$ cat src/rtl/fir_pkg.sv
// Shared constants for the FIR adder-topology comparison set.
package fir_pkg;

    localparam int CSEL_BLK = 4;

endpackage

$ cat src/rtl/csel_adder.sv
// Signed carry-select adder: both operands are sign-extended to N+1 bits and
// added in B-bit ripple blocks whose upper blocks precompute cin=0 and cin=1.
module csel_adder
    import fir_pkg::*;
#(
    parameter int N = 16,
    parameter int B = CSEL_BLK
) (
    input  logic signed [N-1:0] a_i,
    input  logic signed [N-1:0] b_i,
    output logic signed [N:0]   sum_o
);

    localparam int M  = N + 1;
    localparam int NB = (M + B - 1) / B;

    logic [M-1:0]  ax;
    logic [M-1:0]  bx;
    logic [NB-1:0] cy;

    assign ax    = {a_i[N-1], a_i};
    assign bx    = {b_i[N-1], b_i};
    assign cy[0] = 1'b0;

    for (genvar g = 0; g < NB; g++) begin : g_blk
        localparam int LO = g * B;
        localparam int BW = ((M - LO) < B) ? (M - LO) : B;
        // The last block carries out nothing, so it is built one bit narrower.
        localparam int RW = (g < NB - 1) ? BW + 1 : BW;

        logic [BW-1:0] xa;
        logic [BW-1:0] xb;

        assign xa = ax[LO +: BW];
        assign xb = bx[LO +: BW];

        if (g == 0) begin : g_ripple
            logic [RW-1:0] r;

            assign r = RW'(xa) + RW'(xb) + RW'(cy[0]);
            assign sum_o[LO +: BW] = r[BW-1:0];
            if (g < NB - 1) begin : g_cout
                assign cy[g+1] = r[BW];
            end
        end else begin : g_select
            logic [RW-1:0] r0;
            logic [RW-1:0] r1;

            assign r0 = RW'(xa) + RW'(xb);
            assign r1 = RW'(xa) + RW'(xb) + RW'(1);
            assign sum_o[LO +: BW] = cy[g] ? r1[BW-1:0] : r0[BW-1:0];
            if (g < NB - 1) begin : g_cout
                assign cy[g+1] = cy[g] ? r1[BW] : r0[BW];
            end
        end
    end

endmodule

$ cat src/rtl/fir4_carry_select_adder_u.sv
// 4-tap unit-coefficient FIR: s is the registered sum of the last four
// registered samples, built from a two-level carry-select adder tree.
module fir4_carry_select_adder_u
    import fir_pkg::*;
#(
    parameter int w = 16
) (
    input  logic                clk,
    input  logic                reset,
    input  logic signed [w-1:0] a,
    output logic signed [w+1:0] s
);

    logic signed [w-1:0] x1_q, x2_q, x3_q, x4_q;
    logic signed [w:0]   p;
    logic signed [w:0]   q;
    logic signed [w+1:0] s_d;
    logic signed [w+1:0] s_q;

    csel_adder #(.N(w), .B(CSEL_BLK)) u_add_p (
        .a_i   (x1_q),
        .b_i   (x2_q),
        .sum_o (p)
    );

    csel_adder #(.N(w), .B(CSEL_BLK)) u_add_q (
        .a_i   (x3_q),
        .b_i   (x4_q),
        .sum_o (q)
    );

    csel_adder #(.N(w + 1), .B(CSEL_BLK)) u_add_s (
        .a_i   (p),
        .b_i   (q),
        .sum_o (s_d)
    );

    // Reset clears taps and output together so no pre-reset sample survives.
    always_ff @(posedge clk) begin
        if (reset) begin
            x1_q <= '0;
            x2_q <= '0;
            x3_q <= '0;
            x4_q <= '0;
            s_q  <= '0;
        end else begin
            x1_q <= a;
            x2_q <= x1_q;
            x3_q <= x2_q;
            x4_q <= x3_q;
            s_q  <= s_d;
        end
    end

    assign s = s_q;

endmodule

$ cat config.mk
export PLATFORM = ihp-sg13g2
export DESIGN_NAME = fir4_carry_select_adder_u
export DESIGN_NICKNAME = d
export VERILOG_FILES = /design/src/rtl/fir_pkg.sv /design/src/rtl/csel_adder.sv /design/src/rtl/fir4_carry_select_adder_u.sv
export SDC_FILE = /design/constraint.sdc
export NUM_CORES = 1
export LEC_CHECK = 0
export BUFFER_PORTS_ARGS = -buffer_cell sg13g2_buf_2
export CORE_MARGIN = 17
export CORE_UTILIZATION = 65
export CTS_CLUSTER_SIZE = 4
export DETAILED_ROUTE_END_ITERATION = 16
export GPL_TIMING_DRIVEN = 0
export PLACE_DENSITY_LB_ADDON = 0.08
export SLEW_MARGIN = 30
export SYNTH_ARGS = -nofsm -noshare
export SYNTH_HDL_FRONTEND = slang
export SYNTH_SLANG_ARGS = --single-unit
$ cat constraint.sdc
create_clock -name clk -period 3.53 [get_ports clk]
set_input_delay 0.706 -clock clk [delete_from_list [all_inputs] [get_ports clk]]
set_output_delay 0.706 -clock clk [all_outputs]
set_load 0.005 [all_outputs]
Yosys cells after proc, flatten, opt, wreduce, memory -nomap -nowiden
Cells that the tools add are included.

Word-level logic and storage cells: 53. Input bits: 18. Output and inout port bits: 18. Register bits after elaboration: 82.

Mux-type cells: 21. Add/sub/neg operators: 27.

Operators by type and width (count): 4-bit by 4-bit adder with 5-bit output (12); 5-bit by 1-bit adder with 5-bit output, second input constant (9); 4-bit two-way mux (9); 1-bit two-way mux (11); 1-bit adder (2); 1-bit adder, second input constant (2); 1-bit by 1-bit adder with 2-bit output (1); 2-bit by 1-bit adder with 2-bit output, second input constant (1); 2-bit two-way mux (1).

Depth between registers and ports, before layout
Gate-level depths: netlist of run 1.

Depth after elaboration: 9. Depth in mapped cells: 19. Gate-level depth less buffers: 14.

Hierarchy
Synthesis of run 1 repeated with hierarchy kept, for this count alone.

Cell total of the unflattened synthesis: 532. Area total of the unflattened synthesis: 9296.8 um^2.

Modules (own cells, without submodules): fir4_carry_select_adder_u (times used 1, seq. area each 4017.1 um^2, area each 5466.8 um^2, cells each 174); csel_adder at u_add_p ... (times used 2, seq. area each 0.0 um^2, area each 1241.0 um^2, cells each 116); csel_adder at u_add_s (times used 1, seq. area each 0.0 um^2, area each 1348.1 um^2, cells each 126).

Worst setup path before layout of run 1
Ideal clock, no wire load.

Kind: reg2reg. From: register x2_q[0]. To: register s_q[16], in the netlist s[16]. Clock period less this slack: 2.282 ns. Data required time: 3.408 ns. Buffers on the path: 3. Stages on the path, launching flop included: 18. Setup time: 0.122 ns. Data arrival time: 2.160 ns. Setup slack: 1.248 ns. Cells stage by stage: dfrbpq_1 buf_8 nand3_1 a221oi_1 a221oi_1 xor2_1 a21oi_2 nand3_1 a221oi_1 nand4_1 nand3_1 buf_8 nand3_1 nand3_1 buf_4 a221oi_1 nor3_2 mux2_1.

Cells in the longest elaborated chain, start to end: 8. Elaborated cells between the ends (all ways): 21. Classes of those cells: add/sub: 10; mux: 11.

Ends and longest elaborated chain: start: declaration (RTL line fir4_carry_select_adder_u.sv:14) `logic signed [w-1:0] x1_q, x2_q, x3_q, x4_q;`; start signal: assignment (RTL line fir4_carry_select_adder_u.sv:48) `x2_q <= x1_q;`; 4-bit by 4-bit adder with 5-bit output (*) (RTL line csel_adder.sv:40) `assign r = RW'(xa) + RW'(xb) + RW'(cy[0]);`; 1-bit two-way mux / 4-bit two-way mux (equally long branches) (RTL line csel_adder.sv:53, csel_adder.sv:51); 1-bit two-way mux (tied with other cells) (RTL line csel_adder.sv:53) `assign cy[g+1] = cy[g] ? r1[BW] : r0[BW];`; 4-bit two-way mux (tied with other cells) (RTL line csel_adder.sv:51) `assign sum_o[LO +: BW] = cy[g] ? r1[BW-1:0] : r0[BW-1:0];`; 4-bit by 4-bit adder with 5-bit output (tied with other cells) (RTL line csel_adder.sv:49, csel_adder.sv:50); 5-bit by 1-bit adder with 5-bit output (tied with other cells) (RTL line csel_adder.sv:50) `assign r1 = RW'(xa) + RW'(xb) + RW'(1);`; 1-bit two-way mux / 2-bit by 1-bit adder with 2-bit output (equally long branches) (RTL line csel_adder.sv:53, csel_adder.sv:50); 2-bit two-way mux (*) (RTL line csel_adder.sv:51); end signal: assignment (RTL line fir4_carry_select_adder_u.sv:45) `s_q <= '0;`; end signal: assignment (RTL line fir4_carry_select_adder_u.sv:51) `s_q <= s_d;`; end: declaration (RTL line fir4_carry_select_adder_u.sv:18) `logic signed [w+1:0] s_q;`.

Every way passes the cells marked *; elsewhere a longest branch is shown, timed or not. A chain may end at the register's enable or synchronous reset.

Worst setup path after layout of run 1
From: register x3_q[0]. To: register s_q[16], in the netlist s[16].

Cells in the longest elaborated chain, start to end: 8. Elaborated cells between the ends (all ways): 21. Classes of those cells: add/sub: 10; mux: 11.

Ends and longest elaborated chain: start: declaration (RTL line fir4_carry_select_adder_u.sv:14); start signal: assignment (RTL line fir4_carry_select_adder_u.sv:49) `x3_q <= x2_q;`; 4-bit by 4-bit adder with 5-bit output (*) (RTL line csel_adder.sv:40); 1-bit two-way mux / 4-bit two-way mux (equally long branches) (RTL line csel_adder.sv:53, csel_adder.sv:51); 1-bit two-way mux (tied with other cells) (RTL line csel_adder.sv:53); 4-bit two-way mux (tied with other cells) (RTL line csel_adder.sv:51); 4-bit by 4-bit adder with 5-bit output (tied with other cells) (RTL line csel_adder.sv:49, csel_adder.sv:50); 5-bit by 1-bit adder with 5-bit output (tied with other cells) (RTL line csel_adder.sv:50); 1-bit two-way mux / 2-bit by 1-bit adder with 2-bit output (equally long branches) (RTL line csel_adder.sv:53, csel_adder.sv:50); 2-bit two-way mux (*) (RTL line csel_adder.sv:51).

Marked as above.

==> out/metrics.sh, run 1 <==
STATUS='finished with violations'
VIOLATIONS='fanout limit'
CLASS_OF_THE_TIGHTEST_HOLD_OR_REMOVAL_CHECK='reg2reg'
YOSYS_REGISTER_BITS=82
CLK_PATH_BUF_DEPTH=2
MIN_FROM='x3_q[8]'
GRT_ANTENNA_BEFORE_REPAIR=0
POSTROUTEWIRELENGTH_UM=14510
TIMING.SETUP.TNS_PS=0
POST-DP-HPWL_UM=11480
FP.COREAREA_UM2=14010
SYNTH_SEQUENTIAL_AREA_RATIO=0.4274
PLACE_CONGESTION=0.4711
DRIVE_GT1_FRAC=0.08973
COMB_POWER_SHARE=0.099
GRT.TOTAL_USAGE=0.08628
NET-SWITCHING-POWER_mW=0.3843
DRC=0
SLEW_VIOL_FINAL=0
FINALCOREUTILIZATION=0.7747
SYNTH-WARNING-COUNT=1
WORST-ENDPOINT-ARRIVAL_PS=3050
POST_DRT_VIA_CELL_RATIO=5.547
PWR-SHARE-CLK=0.283
GLOBAL_ROUTE_CONGESTION_OVERFLOW_TOTAL=0
GRT_START_MAX_NET_PINS=17
MULTI_INPUT_COMB_AREA_UM2=4928
WORSTREGTOREGCELLS=18
POWER.IR.VDD_WORST_V=0.003443
CTS-HTREE-LEVELS=4
INITIAL_CORE_UTIL=0.6711
WIRE_LENGTH_OF_THE_FIRST_GLOBAL_ROUTING_PASS_UM=24420
DR_TOTAL_VIAS=4266
TIMING.CRITICAL_PATH.TO_TYPE='flip-flop'
HOLDPATHSTAGES=1
FIN_CRIT_PS=2838
CLOCK_SKEW_PS=5.400
SEQUENTIAL_CELL_AREA_IN_THE_FINAL_LAYOUT_UM2=4017
POST_CTS.RESIZED_INSTANCES=0
DETAILEDROUTE.FIRSTPASSITERATIONCOUNT=4
TOTALPOWERFINAL_mW=2.142
CTS_BUFFERS=17
FINALHOLDVIOLATIONS=0
REG2REG_FROM='x3_q[0]'
WORSTREG2REGEND='s[16]'
POST_SYNTH_INSTANCE_AREA_UM2=9399
PWR_DENSITY_CELL_nW_PER_UM2=197.4
ROUTED_LENGTH_PER_INSTANCE_UM=18.86
SETUP.WORST_PATH.START_CLASS='flip-flop'
FILLCELLCOUNT=627
MAXSLEWHEADROOM=0.8602
AREA_GROWTH_SYN_TO_LAYOUT_PCT=15.44
LAYOUT_WORST_PATH_CYCLE_SHARE=0.8040
INTERNAL_POWER_mW=1.758
DIEHEIGHT_UM=154.2
CRITICAL_PATH_PEAK_FANOUT=8
POST_CTS_HOLD_BUFFER_COUNT=0
BOUNDARYPINS=36
SYNTHESIS.AREA_PER_INSTANCE_UM2=15.38
CELL_CHOSEN_FOR_THE_CLOCK_ROOT='sg13g2_buf_4'
SW_FRAC_OF_TOTAL=0.1794
REMAINING_ANTENNA_VIOLATION_COUNT=0
TIMING.CRITICAL_PATH.REQUIRED_PS=3750
CLKTRANSATPATHREGS_PS=40
SEQUENTIALPOWERSHARE=0.619
NUMBER_OF_FAILING_SETUP_ENDPOINTS_IN_THE_FINAL_TIMING_REPORT=0
CLK-INSERTION-DELAY-LATE_PS=330
ANTENNA_CELLS_INSERTED=0
NNETSFINAL=775
P_LEAK_nW=256.9
DIE_WIDTH_UM=154.2
PLACEMENTROWS=31
CTS_TREE='built'
WORST_SLEW_PIN_SLEW_PS=350.5
MAXCAPVIOLCOUNT=0
SINK_COUNT_OF_THE_CLOCK_TREE=82
FF2FF_SETUP_SLACK_PS=690
MAX_FREQ_GHz=0.3524
IO_BUFFERS=34
WORST_HOLD_PATH.ENDPOINT='x4_q[8]'
DIE-AREA_UM2=23790
DRV_FANOUT=1
TAPCELL.INSERTED=0
NETLIST_INSTANCES=611
DETAIL_ROUTE.ITER0.VIOLATIONS=359
POST-CTS-SETUP-BUFFERS=0
GRT_SETUP_UNREPAIRED='false'
TOP_FLIP_FLOP_CELL_BY_INSTANCE_COUNT_AFTER_SYNTHESIS='sg13g2_dfrbpq_1'
FIRST_GLOBAL_VIAS=4245
YOSYSUNIQUECELLTYPES=33
TIMING.SETUP.CRITICAL_PATH_CLASS='reg2reg'
==> cells by family after synthesis <==
logic type,count (synthesis),synth area share
and+or+nand+nor,277,0.2600
DFF,82,0.4274
buffers and inverters,52,0.04749
xor gates and xnor gates,95,0.1467
muxes,3,0.005792
other,1,0.0007722
AOI/OAI and AO/OA,101,0.1117
==> stage by stage <==
stage                     setup slack (ps)  area [um2]  std cells  hold slack (ps)
after floorplan                       1248        9986        692            277.9
after global placement               946.7       10290        726            286.2
after detailed placement             709.4       10370        737            286.8
after CTS                            684.8       10840        768            302.5
after global routing                 349.2       10850        769            308.6
final                                692.0       10850        769            298.9
==> metal layers <==
metal | vias up | wire [um] | GRT usage
Metal4 | 0 | 558 | 0.001726
Metal1 | 2331 | - | -
Metal2 | 1801 | 7849 | 0.2262
Metal3 | 134 | 6099 | 0.1289
Metal5 | - | 0 | 0
==> power groups by stage <==
stage	Clock, mW	Combinational (mW)	Sequential (mW)
after floorplan	0	0.154	1.34
after global placement	0	0.197	1.34
after detailed placement	0	0.210	1.34
after CTS	0.617	0.210	1.32
after global routing	0.658	0.237	1.33
final	0.606	0.212	1.33
==> worst max-delay path by stage <==
stage,start,endpoint,slack [ps],cells after the start
2_1_floorplan,x2_q[0],s[16],1250,17
3_3_place_gp,x3_q[0],s[16],950,18
3_5_place_dp,x3_q[0],s[16],710,18
4_1_cts,x3_q[0],s[16],680,18
5_1_grt,x3_q[0],s[16],350,18
6_report,x3_q[0],s[16],690,18
==> flip-flops by register name, summed over array words and instances (netlist names) <==
register	cells
s	18
x1_q	16
x3_q	16
x2_q	16
x4_q	16
==> synth_stat cells (17+ instances only) <==
library cell      n  share of area
sg13g2_dfrbpq_1  82           0.43
sg13g2_xnor2_1   68           0.11
sg13g2_nor2b_1   66          0.064
sg13g2_nor2_1    63          0.049
sg13g2_a21oi_1   38          0.037
sg13g2_nand2_1   35          0.027
sg13g2_o21ai_1   31          0.030
sg13g2_xor2_1    27          0.042
sg13g2_nand3_1   24          0.023
sg13g2_buf_1     23          0.018
sg13g2_and2_1    17          0.016
sg13g2_inv_1     17         0.0098
sg13g2_nor3_1    17          0.016
==> layout by cell type (no fill, tap or decap), types with 6 or more instances in the layout <==
cell type        count
sg13g2_a21oi_1      38
sg13g2_xor2_1       27
sg13g2_nand3_1      24
sg13g2_buf_1        35
sg13g2_buf_2        40
sg13g2_dfrbpq_1     82
sg13g2_nor2b_1      66
sg13g2_or2_1        16
sg13g2_tiehi        82
sg13g2_nand2b_1     10
sg13g2_and2_1       17
sg13g2_nand2_1      35
sg13g2_inv_1        31
sg13g2_a221oi_1     16
sg13g2_nor4_1        6
sg13g2_nor2_1       63
sg13g2_a22oi_1       8
sg13g2_a21o_1        6
sg13g2_buf_8        21
sg13g2_xnor2_1      68
sg13g2_and3_1        6
sg13g2_nor3_1       17
sg13g2_o21ai_1      31
==> critical path: stages, from the launching register on <==
cell and delay (ps):
sg13g2_dfrbpq_1 210, sg13g2_a21oi_1 170, sg13g2_nor3_1 80, sg13g2_a221oi_1 280, sg13g2_buf_2 160, sg13g2_buf_1 170
sg13g2_nor3_1 100, sg13g2_nor4_2 230, sg13g2_nand3_1 160, sg13g2_a22oi_1 140, sg13g2_nand4_1 150, sg13g2_buf_1 150
sg13g2_a21oi_1 100, sg13g2_nor3_1 60, sg13g2_nand3_1 50, sg13g2_buf_4 110, sg13g2_a221oi_1 80, sg13g2_nor3_2 130
sg13g2_mux2_1 180
==> cell type report <==
cell class | instances | share of cell area
buffer | 35 | 0.03261
clock buffer | 17 | 0.03612
clock inverter | 14 | 0.007023
inverter | 17 | 0.008528
multi-input combinational | 476 | 0.4542
sequential | 82 | 0.3702
tie | 82 | 0.05485
timing repair buffer | 46 | 0.03645
Power figures use the tool's default switching activity.
==> inputs of run 2 (changes only) <==
- CORE_UTILIZATION: 65 -> 61
- clock period: 3.53 -> 2.9 ns (I/O delays scaled with it)
==> run 2 against run 1 <==
Net effect: clock-buffer cell count unchanged; routed wire length down 1.1%; the run still ends with fanout limit unresolved; clock power up 23%; maximum frequency up 6.5%; combinational power up 21%; first-iteration DRC count down 31%; largest power group unchanged; setup slack worse by 460 ps; via count down 1.4%; critical path type unchanged; clock skew down 0.66 ps.
==> out/metrics.sh, run 2 (synthesized netlist as in run 1, its figures left out) <==
REMAINING_ANTENNA_VIOLATION_COUNT=0  # unchanged
GRT_ANTENNA_BEFORE_REPAIR=0  # unchanged
CRITPATHMAXSTAGEDELAY_PS=230  # -50 ps
POWER.IR.VDD_WORST_V=0.003654  # +6.1%
FP.COREAREA_UM2=14980  # +7.0%
ANTENNA_CELLS_INSERTED=0  # unchanged
TIMING.CRITICAL_PATH.TO_TYPE='flip-flop'
GRT_START_MAX_NET_PINS=17  # unchanged
MAX_FREQ_GHz=0.3752  # +6.5%
WORST-ENDPOINT-ARRIVAL_PS=2880  # -170 ps
VIOLATIONS='fanout limit'
TIMING.CRITICAL_PATH.CELLS='buf_2 > a21oi_1 > a221oi_1 > a221oi_1 > buf_1 > nand3b_1 > a22oi_1 > buf_1 > or4_1 > buf_2 > o21ai_1 > nand4_1 > buf_1 > a21oi_1 > nor3_1 > nand3_1 > buf_4 > a221oi_1 > nor3_2 > mux2_1'
DR_TOTAL_VIAS=4208  # -1.4%
LARGEST_REGISTER_FF_COUNT=18  # unchanged
CELL_CHOSEN_FOR_THE_CLOCK_ROOT='sg13g2_buf_4'
PLACE_CONGESTION=0.4634  # -1.6%
GLOBALROUTE.BUSIESTLAYER='Metal2'
METAL4_USAGE=0  # -0.001726
CLKTRANSATPATHREGS_PS=40  # about the same
WIRE_LENGTH_OF_THE_FIRST_GLOBAL_ROUTING_PASS_UM=23980  # -1.8%
NNETSFINAL=779  # +0.52%
PLACEMENTROWS=32  # +3.2%
FINAL_NON_FILLER_CELL_AREA_UM2=10890  # +0.33%
DIEHEIGHT_UM=158.1  # +2.5%
DETAILEDROUTE.FIRSTPASSITERATIONCOUNT=5  # +1
GLOBAL_ROUTE_CONGESTION_OVERFLOW_TOTAL=0  # unchanged
CTS_BUFFERS=17  # unchanged
CRITICAL-PATH-SLOWEST-CELL='sg13g2_or4_1'
SETUP.WORST_PATH.START_CLASS='flip-flop'
CTS-HTREE-LEVELS=4  # unchanged
DRV_FANOUT=1  # unchanged
USE_METAL3=0.1272  # -0.001697
DPL-INSTANCE-AREA_UM2=10370  # unchanged
ROUTED_LENGTH_PER_INSTANCE_UM=18.57  # -1.6%
CTS_TREE='built'
FIN_CELLS=773  # +0.52%
POST-PLACE-CELLS=737  # unchanged
SINK_COUNT_OF_THE_CLOCK_TREE=82  # unchanged
TIMING.SETUP.CRITICAL_PATH_CLASS='reg2reg'
TIMING.SETUP.TNS_PS=0  # unchanged
POST_CTS_HOLD_BUFFER_COUNT=0  # unchanged
FILLCELLCOUNT=731  # +17%
TOTALPOWERFINAL_mW=2.612  # +22%
DRIVE_GT1_FRAC=0.09185  # +0.002123
TIMING.CRITICAL_PATH.REQUIRED_PS=3120  # -630 ps
DETAIL_ROUTE.ITER0.VIOLATIONS=247  # -31%
TAPCELL.INSERTED=0  # unchanged
CLK-INSERTION-DELAY-LATE_PS=340  # about the same
CLOCK_SKEW_PS=4.737  # -0.6635 ps
GRT_USE_METAL2=0.2122  # -0.01396
CLASS_OF_THE_TIGHTEST_HOLD_OR_REMOVAL_CHECK='reg2reg'
LAYOUT_WORST_PATH_CYCLE_SHARE=0.9190  # +0.1150
PWR_DENSITY_CELL_nW_PER_UM2=239.9  # +22%
GRT.TOTAL_USAGE=0.08251  # -0.003771
SLEW_VIOL_FINAL=0  # unchanged
MAXCAPVIOLCOUNT=0  # unchanged
MAXSLEWHEADROOM=0.8691  # +0.008852
AREA_GROWTH_SYN_TO_LAYOUT_PCT=15.83
FIN_CRIT_PS=2665  # -173.0 ps
DIE_WIDTH_UM=158.1  # +2.5%
STATUS='finished with violations'
FINAL_CELL_MIX='sg13g2_dfrbpq_1, sg13g2_tiehi, sg13g2_xnor2_1'
FIRST_GLOBAL_VIAS=4215  # -0.71%
POSTROUTEWIRELENGTH_UM=14350  # -1.1%
POST_DRT_VIA_CELL_RATIO=5.444  # -1.9%
BOUNDARYPINS=36  # unchanged
CRITICAL_PATH_PEAK_FANOUT=6  # -2
GRT_SETUP_UNREPAIRED='false'
FINALCOREUTILIZATION=0.7267  # -0.04797
POST-DP-HPWL_UM=11080  # -3.5%
NUMBER_OF_FAILING_SETUP_ENDPOINTS_IN_THE_FINAL_TIMING_REPORT=0  # unchanged
P_LEAK_nW=310.1  # +21%
IO_BUFFERS=34  # unchanged
WORST_SLEW_PIN_SLEW_PS=328.3  # -22.19 ps
FINALHOLDVIOLATIONS=0  # unchanged
DIE-AREA_UM2=25000  # +5.1%
INITIAL_CORE_UTIL=0.6274  # -0.04365
DRC=0  # unchanged
CLK_PATH_BUF_DEPTH=2  # unchanged
==> run 2: cell types whose count changed in the layout (fill, tap and decap cells not counted), sizes merged <==
cell,before,now
buf,98,102
==> run 2: stage by stage <==
step	worst slack [ps]	hold slack (ps)
finish	235.0	303.3
CTS	69.02	306.5
global route	3.043	316.0
floorplan	618.1	277.9
global placement	295.2	287.2
detailed placement	81.28	294.7
==> run 2: final cells by class <==
type / instances / area, um2 / share of cell area
Multi-Input combinational cell: 476 / 4933 / 0.4532
Clock buffer: 17 / 391.9 / 0.03600
Buffer: 35 / 353.8 / 0.03250
Clock inverter: 14 / 76.20 / 0.007000
Sequential cell: 82 / 4017 / 0.3690
Tie cell: 82 / 595.1 / 0.05467
Timing Repair Buffer: 50 / 426.4 / 0.03917
Inverter: 17 / 92.53 / 0.008500
==> run 2: layer usage <==
metal | part of all wire | wire length, um
Metal2 | 0.54 | 7766
Metal3 | 0.43 | 6173
Metal4 | 0.029 | 414
Metal5 | 0 | 0
==> run 2: critical path: cells and delay by family (launching register included) <==
family / cells / cell delay [ps]
buffers and inverters: 6 / 760
and+or+nand+nor: 6 / 740
AOI/OAI and AO/OA: 7 / 710
muxes: 1 / 180
DFF: 1 / 170
==> run 2: path summary, 6_finish.rpt <==
path | start | to | slack (ps) | depth (start not counted)
worst min-delay path | x3_q[8] | x4_q[8] | 300 | 1
worst min register to register | x3_q[8] | x4_q[8] | 300 | 1
worst max register to register | x3_q[2] | s[16] | 240 | 20
worst max-delay path | x3_q[2] | s[16] | 240 | 20
==> run 2: report_power, final <==
part           switching [mW]  internal, mW  total [mW]
clock network           0.313         0.431       0.744
logic                   0.138         0.118       0.256
registers              0.0207          1.59        1.61
total                   0.471          2.14        2.61
==> run 2: timing repair <==
action,4_1_cts,5_1_grt
endpoints found under the setup margin,0,6
setup buffers,0,4
gates resized for setup,0,1
hold endpoints to repair,0,0
==> inputs of run 3 (changes only) <==
- ABC_AREA: default -> 1
- CORE_ASPECT_RATIO: default -> 0.7
- CORE_UTILIZATION: 61 -> 60
- SLEW_MARGIN: 30 -> default
==> run 3 against run 2 <==
Net effect: the flow still finishes with violations (fanout limit); routed wire length shrank 8.4%; non-clock buffer count is 34 lower; highest routed layer unchanged; largest cell class is now registers; worst hold slack worse by 14 ps; critical path depth is 5 higher; via count decreased by 21%; largest power group unchanged; combinational power shrank 7.8%; cell count fell by 14%; die area fell by 8.3%.
==> out/metrics.sh, run 3 <==
NNETSFINAL=674  # -13%
SINK_COUNT_OF_THE_CLOCK_TREE=82  # unchanged
DIE_WIDTH_UM=173.8  # +9.9%
TIMING.CRITICAL_PATH.FROM='x3_q[0]'
FILLCELLCOUNT=561  # -23%
ANTENNA_CELLS_INSERTED=0  # unchanged
POST_CTS_HOLD_BUFFER_COUNT=0  # unchanged
TIMING.CRITICAL_PATH.TO_TYPE='flip-flop'
CLASS_OF_THE_TIGHTEST_HOLD_OR_REMOVAL_CHECK='reg2reg'
POST_CTS.RESIZED_INSTANCES=0  # unchanged
CLK_PATH_BUF_DEPTH=2  # unchanged
DRC=0  # unchanged
NETLIST.AREA_LEADER.SHARE=0.4891  # +0.06164
GRT_SETUP_UNREPAIRED='false'
MULTI_INPUT_COMB_AREA_UM2=3908  # -21%
DRIVE_GT1_FRAC=0.1722  # +0.08031
CLKTRANSATPATHREGS_PS=30  # about the same
AREA_GROWTH_SYN_TO_LAYOUT_PCT=21.67
HOLDPATHSTAGES=2  # +1
FINALHOLDVIOLATIONS=0  # unchanged
NUMBER_OF_FAILING_SETUP_ENDPOINTS_IN_THE_FINAL_TIMING_REPORT=0  # unchanged
POST-DP-HPWL_UM=10030  # -9.5%
TIMING.FINAL.WS_SETUP_PS=346.3  # +111.3 ps
CELL_CHOSEN_FOR_THE_CLOCK_ROOT='sg13g2_buf_8'
STATUS='finished with violations'
INITIAL_CORE_UTIL=0.6244  # -0.003009
TIMING.CRITICAL_PATH.REQUIRED_PS=3080  # -40 ps
TIMING.SETUP.TNS_PS=0  # unchanged
SYNTH_MOST_COMMON_CELL='sg13g2_dfrbpq_1'
YOSYS_REGISTER_BITS=82  # unchanged
VIOLATIONS='fanout limit'
P_LEAK_nW=264.9  # -15%
WORST-ENDPOINT-ARRIVAL_PS=2730  # -150 ps
POST-CTS-SETUP-BUFFERS=0  # unchanged
PWR_DENSITY_CELL_nW_PER_UM2=307.0  # +28%
FP.COREAREA_UM2=13150  # -12%
WORST_SLEW_PIN_SLEW_PS=263.8  # -64.52 ps
CTS-HTREE-LEVELS=4  # unchanged
DR_TOTAL_VIAS=3342  # -21%
REMAINING_ANTENNA_VIOLATION_COUNT=0  # unchanged
PLACE_CONGESTION=0.4809  # +3.8%
GLOBAL_ROUTE_CONGESTION_OVERFLOW_TOTAL=0  # unchanged
CTS_BUFFERS=17  # unchanged
CLOCK_SKEW_PS=9.635  # +4.898 ps
NETLIST_INSTANCES=514  # -16%
FINALCOREUTILIZATION=0.7597  # +0.03298
FIN_CRIT_PS=2554  # -111.3 ps
TAPCELL.INSERTED=0  # unchanged
GRT.TOTAL_USAGE=0.08087  # -0.001635
BOUNDARYPINS=36  # unchanged
POSTROUTEWIRELENGTH_UM=13140  # -8.4%
POST_SYNTH_INSTANCE_AREA_UM2=8214  # -13%
PRECTSSETUPSLACK_PS=355.6  # +274.3 ps
IO_BUFFERS=34  # unchanged
GRT_START_MAX_NET_PINS=17  # unchanged
PLACEMENTROWS=25  # -22%
LARGEST_REGISTER_FF_COUNT=18  # unchanged
YOSYSUNIQUECELLTYPES=28  # -15%
CRITICAL_PATH_PEAK_FANOUT=5  # -1
POWER.IR.VDD_WORST_V=0.006258  # +71%
SETUP.WORST_PATH.START_CLASS='flip-flop'
FINAL_CELL_MIX='sg13g2_dfrbpq_1, sg13g2_tiehi, sg13g2_nor2b_1'
MAXSLEWHEADROOM=0.8948  # +0.02573
TIMING.SETUP.CRITICAL_PATH_CLASS='reg2reg'
MIN_FROM='x3_q[10]'
DIE-AREA_UM2=22930  # -8.3%
MAX_FREQ_GHz=0.3916  # +4.4%
WIRE_LENGTH_OF_THE_FIRST_GLOBAL_ROUTING_PASS_UM=20840  # -13%
CTS_TREE='built'
POST_DRT_VIA_CELL_RATIO=5.003  # -8.1%
TOP_FLIP_FLOP_CELL_BY_INSTANCE_COUNT_AFTER_SYNTHESIS='sg13g2_dfrbpq_1'
SEQUENTIAL_CELL_AREA_IN_THE_FINAL_LAYOUT_UM2=4017  # unchanged
FIRST_GLOBAL_VIAS=3360  # -20%
REG2REG_FROM='x3_q[0]'
DRV_FANOUT=1  # unchanged
TOTALPOWERFINAL_mW=3.068  # +17%
SYNTH_COMMONEST_CELLS='sg13g2_dfrbpq_1, sg13g2_nor2b_1, sg13g2_nand2_1'
SYNTH-WARNING-COUNT=1  # unchanged
DETAIL_ROUTE.ITER0.VIOLATIONS=170  # -31%
SYNTHESIS.AREA_PER_INSTANCE_UM2=15.98  # +3.9%
WORSTREGTOREGCELLS=25  # +25%
DIEHEIGHT_UM=131.9  # -17%
MAXCAPVIOLCOUNT=0  # unchanged
SLEW_VIOL_FINAL=0  # unchanged
GRT_ANTENNA_BEFORE_REPAIR=0  # unchanged
SYNTH_TOP_CELLS_BY_AREA='sg13g2_dfrbpq_1, sg13g2_xor2_1, sg13g2_nor2b_1, sg13g2_xnor2_1, sg13g2_nand2_1'
LAYOUT_WORST_PATH_CYCLE_SHARE=0.8806  # -0.03838
ROUTED_LENGTH_PER_INSTANCE_UM=19.68  # +6.0%
DETAILEDROUTE.FIRSTPASSITERATIONCOUNT=4  # -1
SYNTH_SEQUENTIAL_AREA_RATIO=0.4891  # +0.06164
SYNTHDOMINANTAREACELLTYPE='sg13g2_dfrbpq_1'
CLK-INSERTION-DELAY-LATE_PS=300  # -40 ps
run 3: cell types whose count changed in the layout (fill, tap and decap cells not counted), moves of 22 or more:
cell,change
sg13g2_a21oi_1,-24
sg13g2_buf_1,-22
sg13g2_nand2_1,+31
sg13g2_nand2_2,+44
sg13g2_nor2_1,-37
sg13g2_xnor2_1,-34
run 3: cell families (layout without fill, tap and decap cells):
kind of cell,Yosys count,in the layout,share of synthesized area
flip-flops,82,82,0.4891
buffers and inverters,47,120,0.03424
AND/OR/NAND/NOR,262,262,0.2869
other,1,82,0.0008836
AO/OA/AOI/OAI,42,42,0.04748
XOR/XNOR,80,80,0.1414
run 3: path summary, 6_finish.rpt:
check	to	slack, ps
max	s[16]	350
max reg2reg	s[16]	350
min	x4_q[10]	290
min reg2reg	x4_q[10]	290
run 3: area by class of cell:
cell class                 count  share of cell area
sequential                    82              0.4020
multi-input combinational    384              0.3911
clock buffer                  17             0.07498
tie                           82             0.05955
timing repair buffer          42             0.03667
inverter                      38             0.02088
clock inverter                14            0.007625
buffer                         9            0.007262
run 3: per-stage QoR:
step / hold slack (ps) / cells / area [um2]
final: 288.9 / 668 / 9994
after global placement: 272.9 / 629 / 9110
after global routing: 284.4 / 668 / 9994
after detailed placement: 279.1 / 637 / 9168
after CTS: 285.6 / 668 / 9994
after floorplan: 267.5 / 595 / 8802
run 3: where the power goes:
group	switching [mW]	internal, mW
combinational	0.132	0.104
sequential	0.0173	1.60
clock	0.380	0.839
total	0.529	2.54
run 3: layer usage:
| layer | track usage | vias up | wire (um) |
|---|---|---|---|
| Metal1 | - | 1879 | - |
| Metal2 | 0.2149 | 1410 | 7457 |
| Metal3 | 0.1202 | 53 | 5324 |
| Metal4 | 0.001005 | 0 | 361 |
| Metal5 | 0 | - | 0 |
run 3: critical path: stages, from the launching register on:
cell and delay (ps):
sg13g2_dfrbpq_1 210, sg13g2_nand2_2 70, sg13g2_o21ai_1 170, sg13g2_nand2_2 80, sg13g2_nand2_2 50, sg13g2_nand2_2 60, sg13g2_nand2_2 80, sg13g2_nand3_1 140
sg13g2_nor3_1 130, sg13g2_nor2b_1 90, sg13g2_nor3_2 90, sg13g2_nand3_1 140, sg13g2_nand2_1 130, sg13g2_nand2_2 90, sg13g2_nor2_2 90, sg13g2_nand2_1 90
sg13g2_xnor2_1 120, sg13g2_xnor2_1 150, sg13g2_inv_1 50, sg13g2_nand2_1 40, sg13g2_nand2_1 100, sg13g2_nand2_2 70, sg13g2_nand2_2 60, sg13g2_nand2_2 40
sg13g2_nand2_2 40, sg13g2_nor2b_2 50
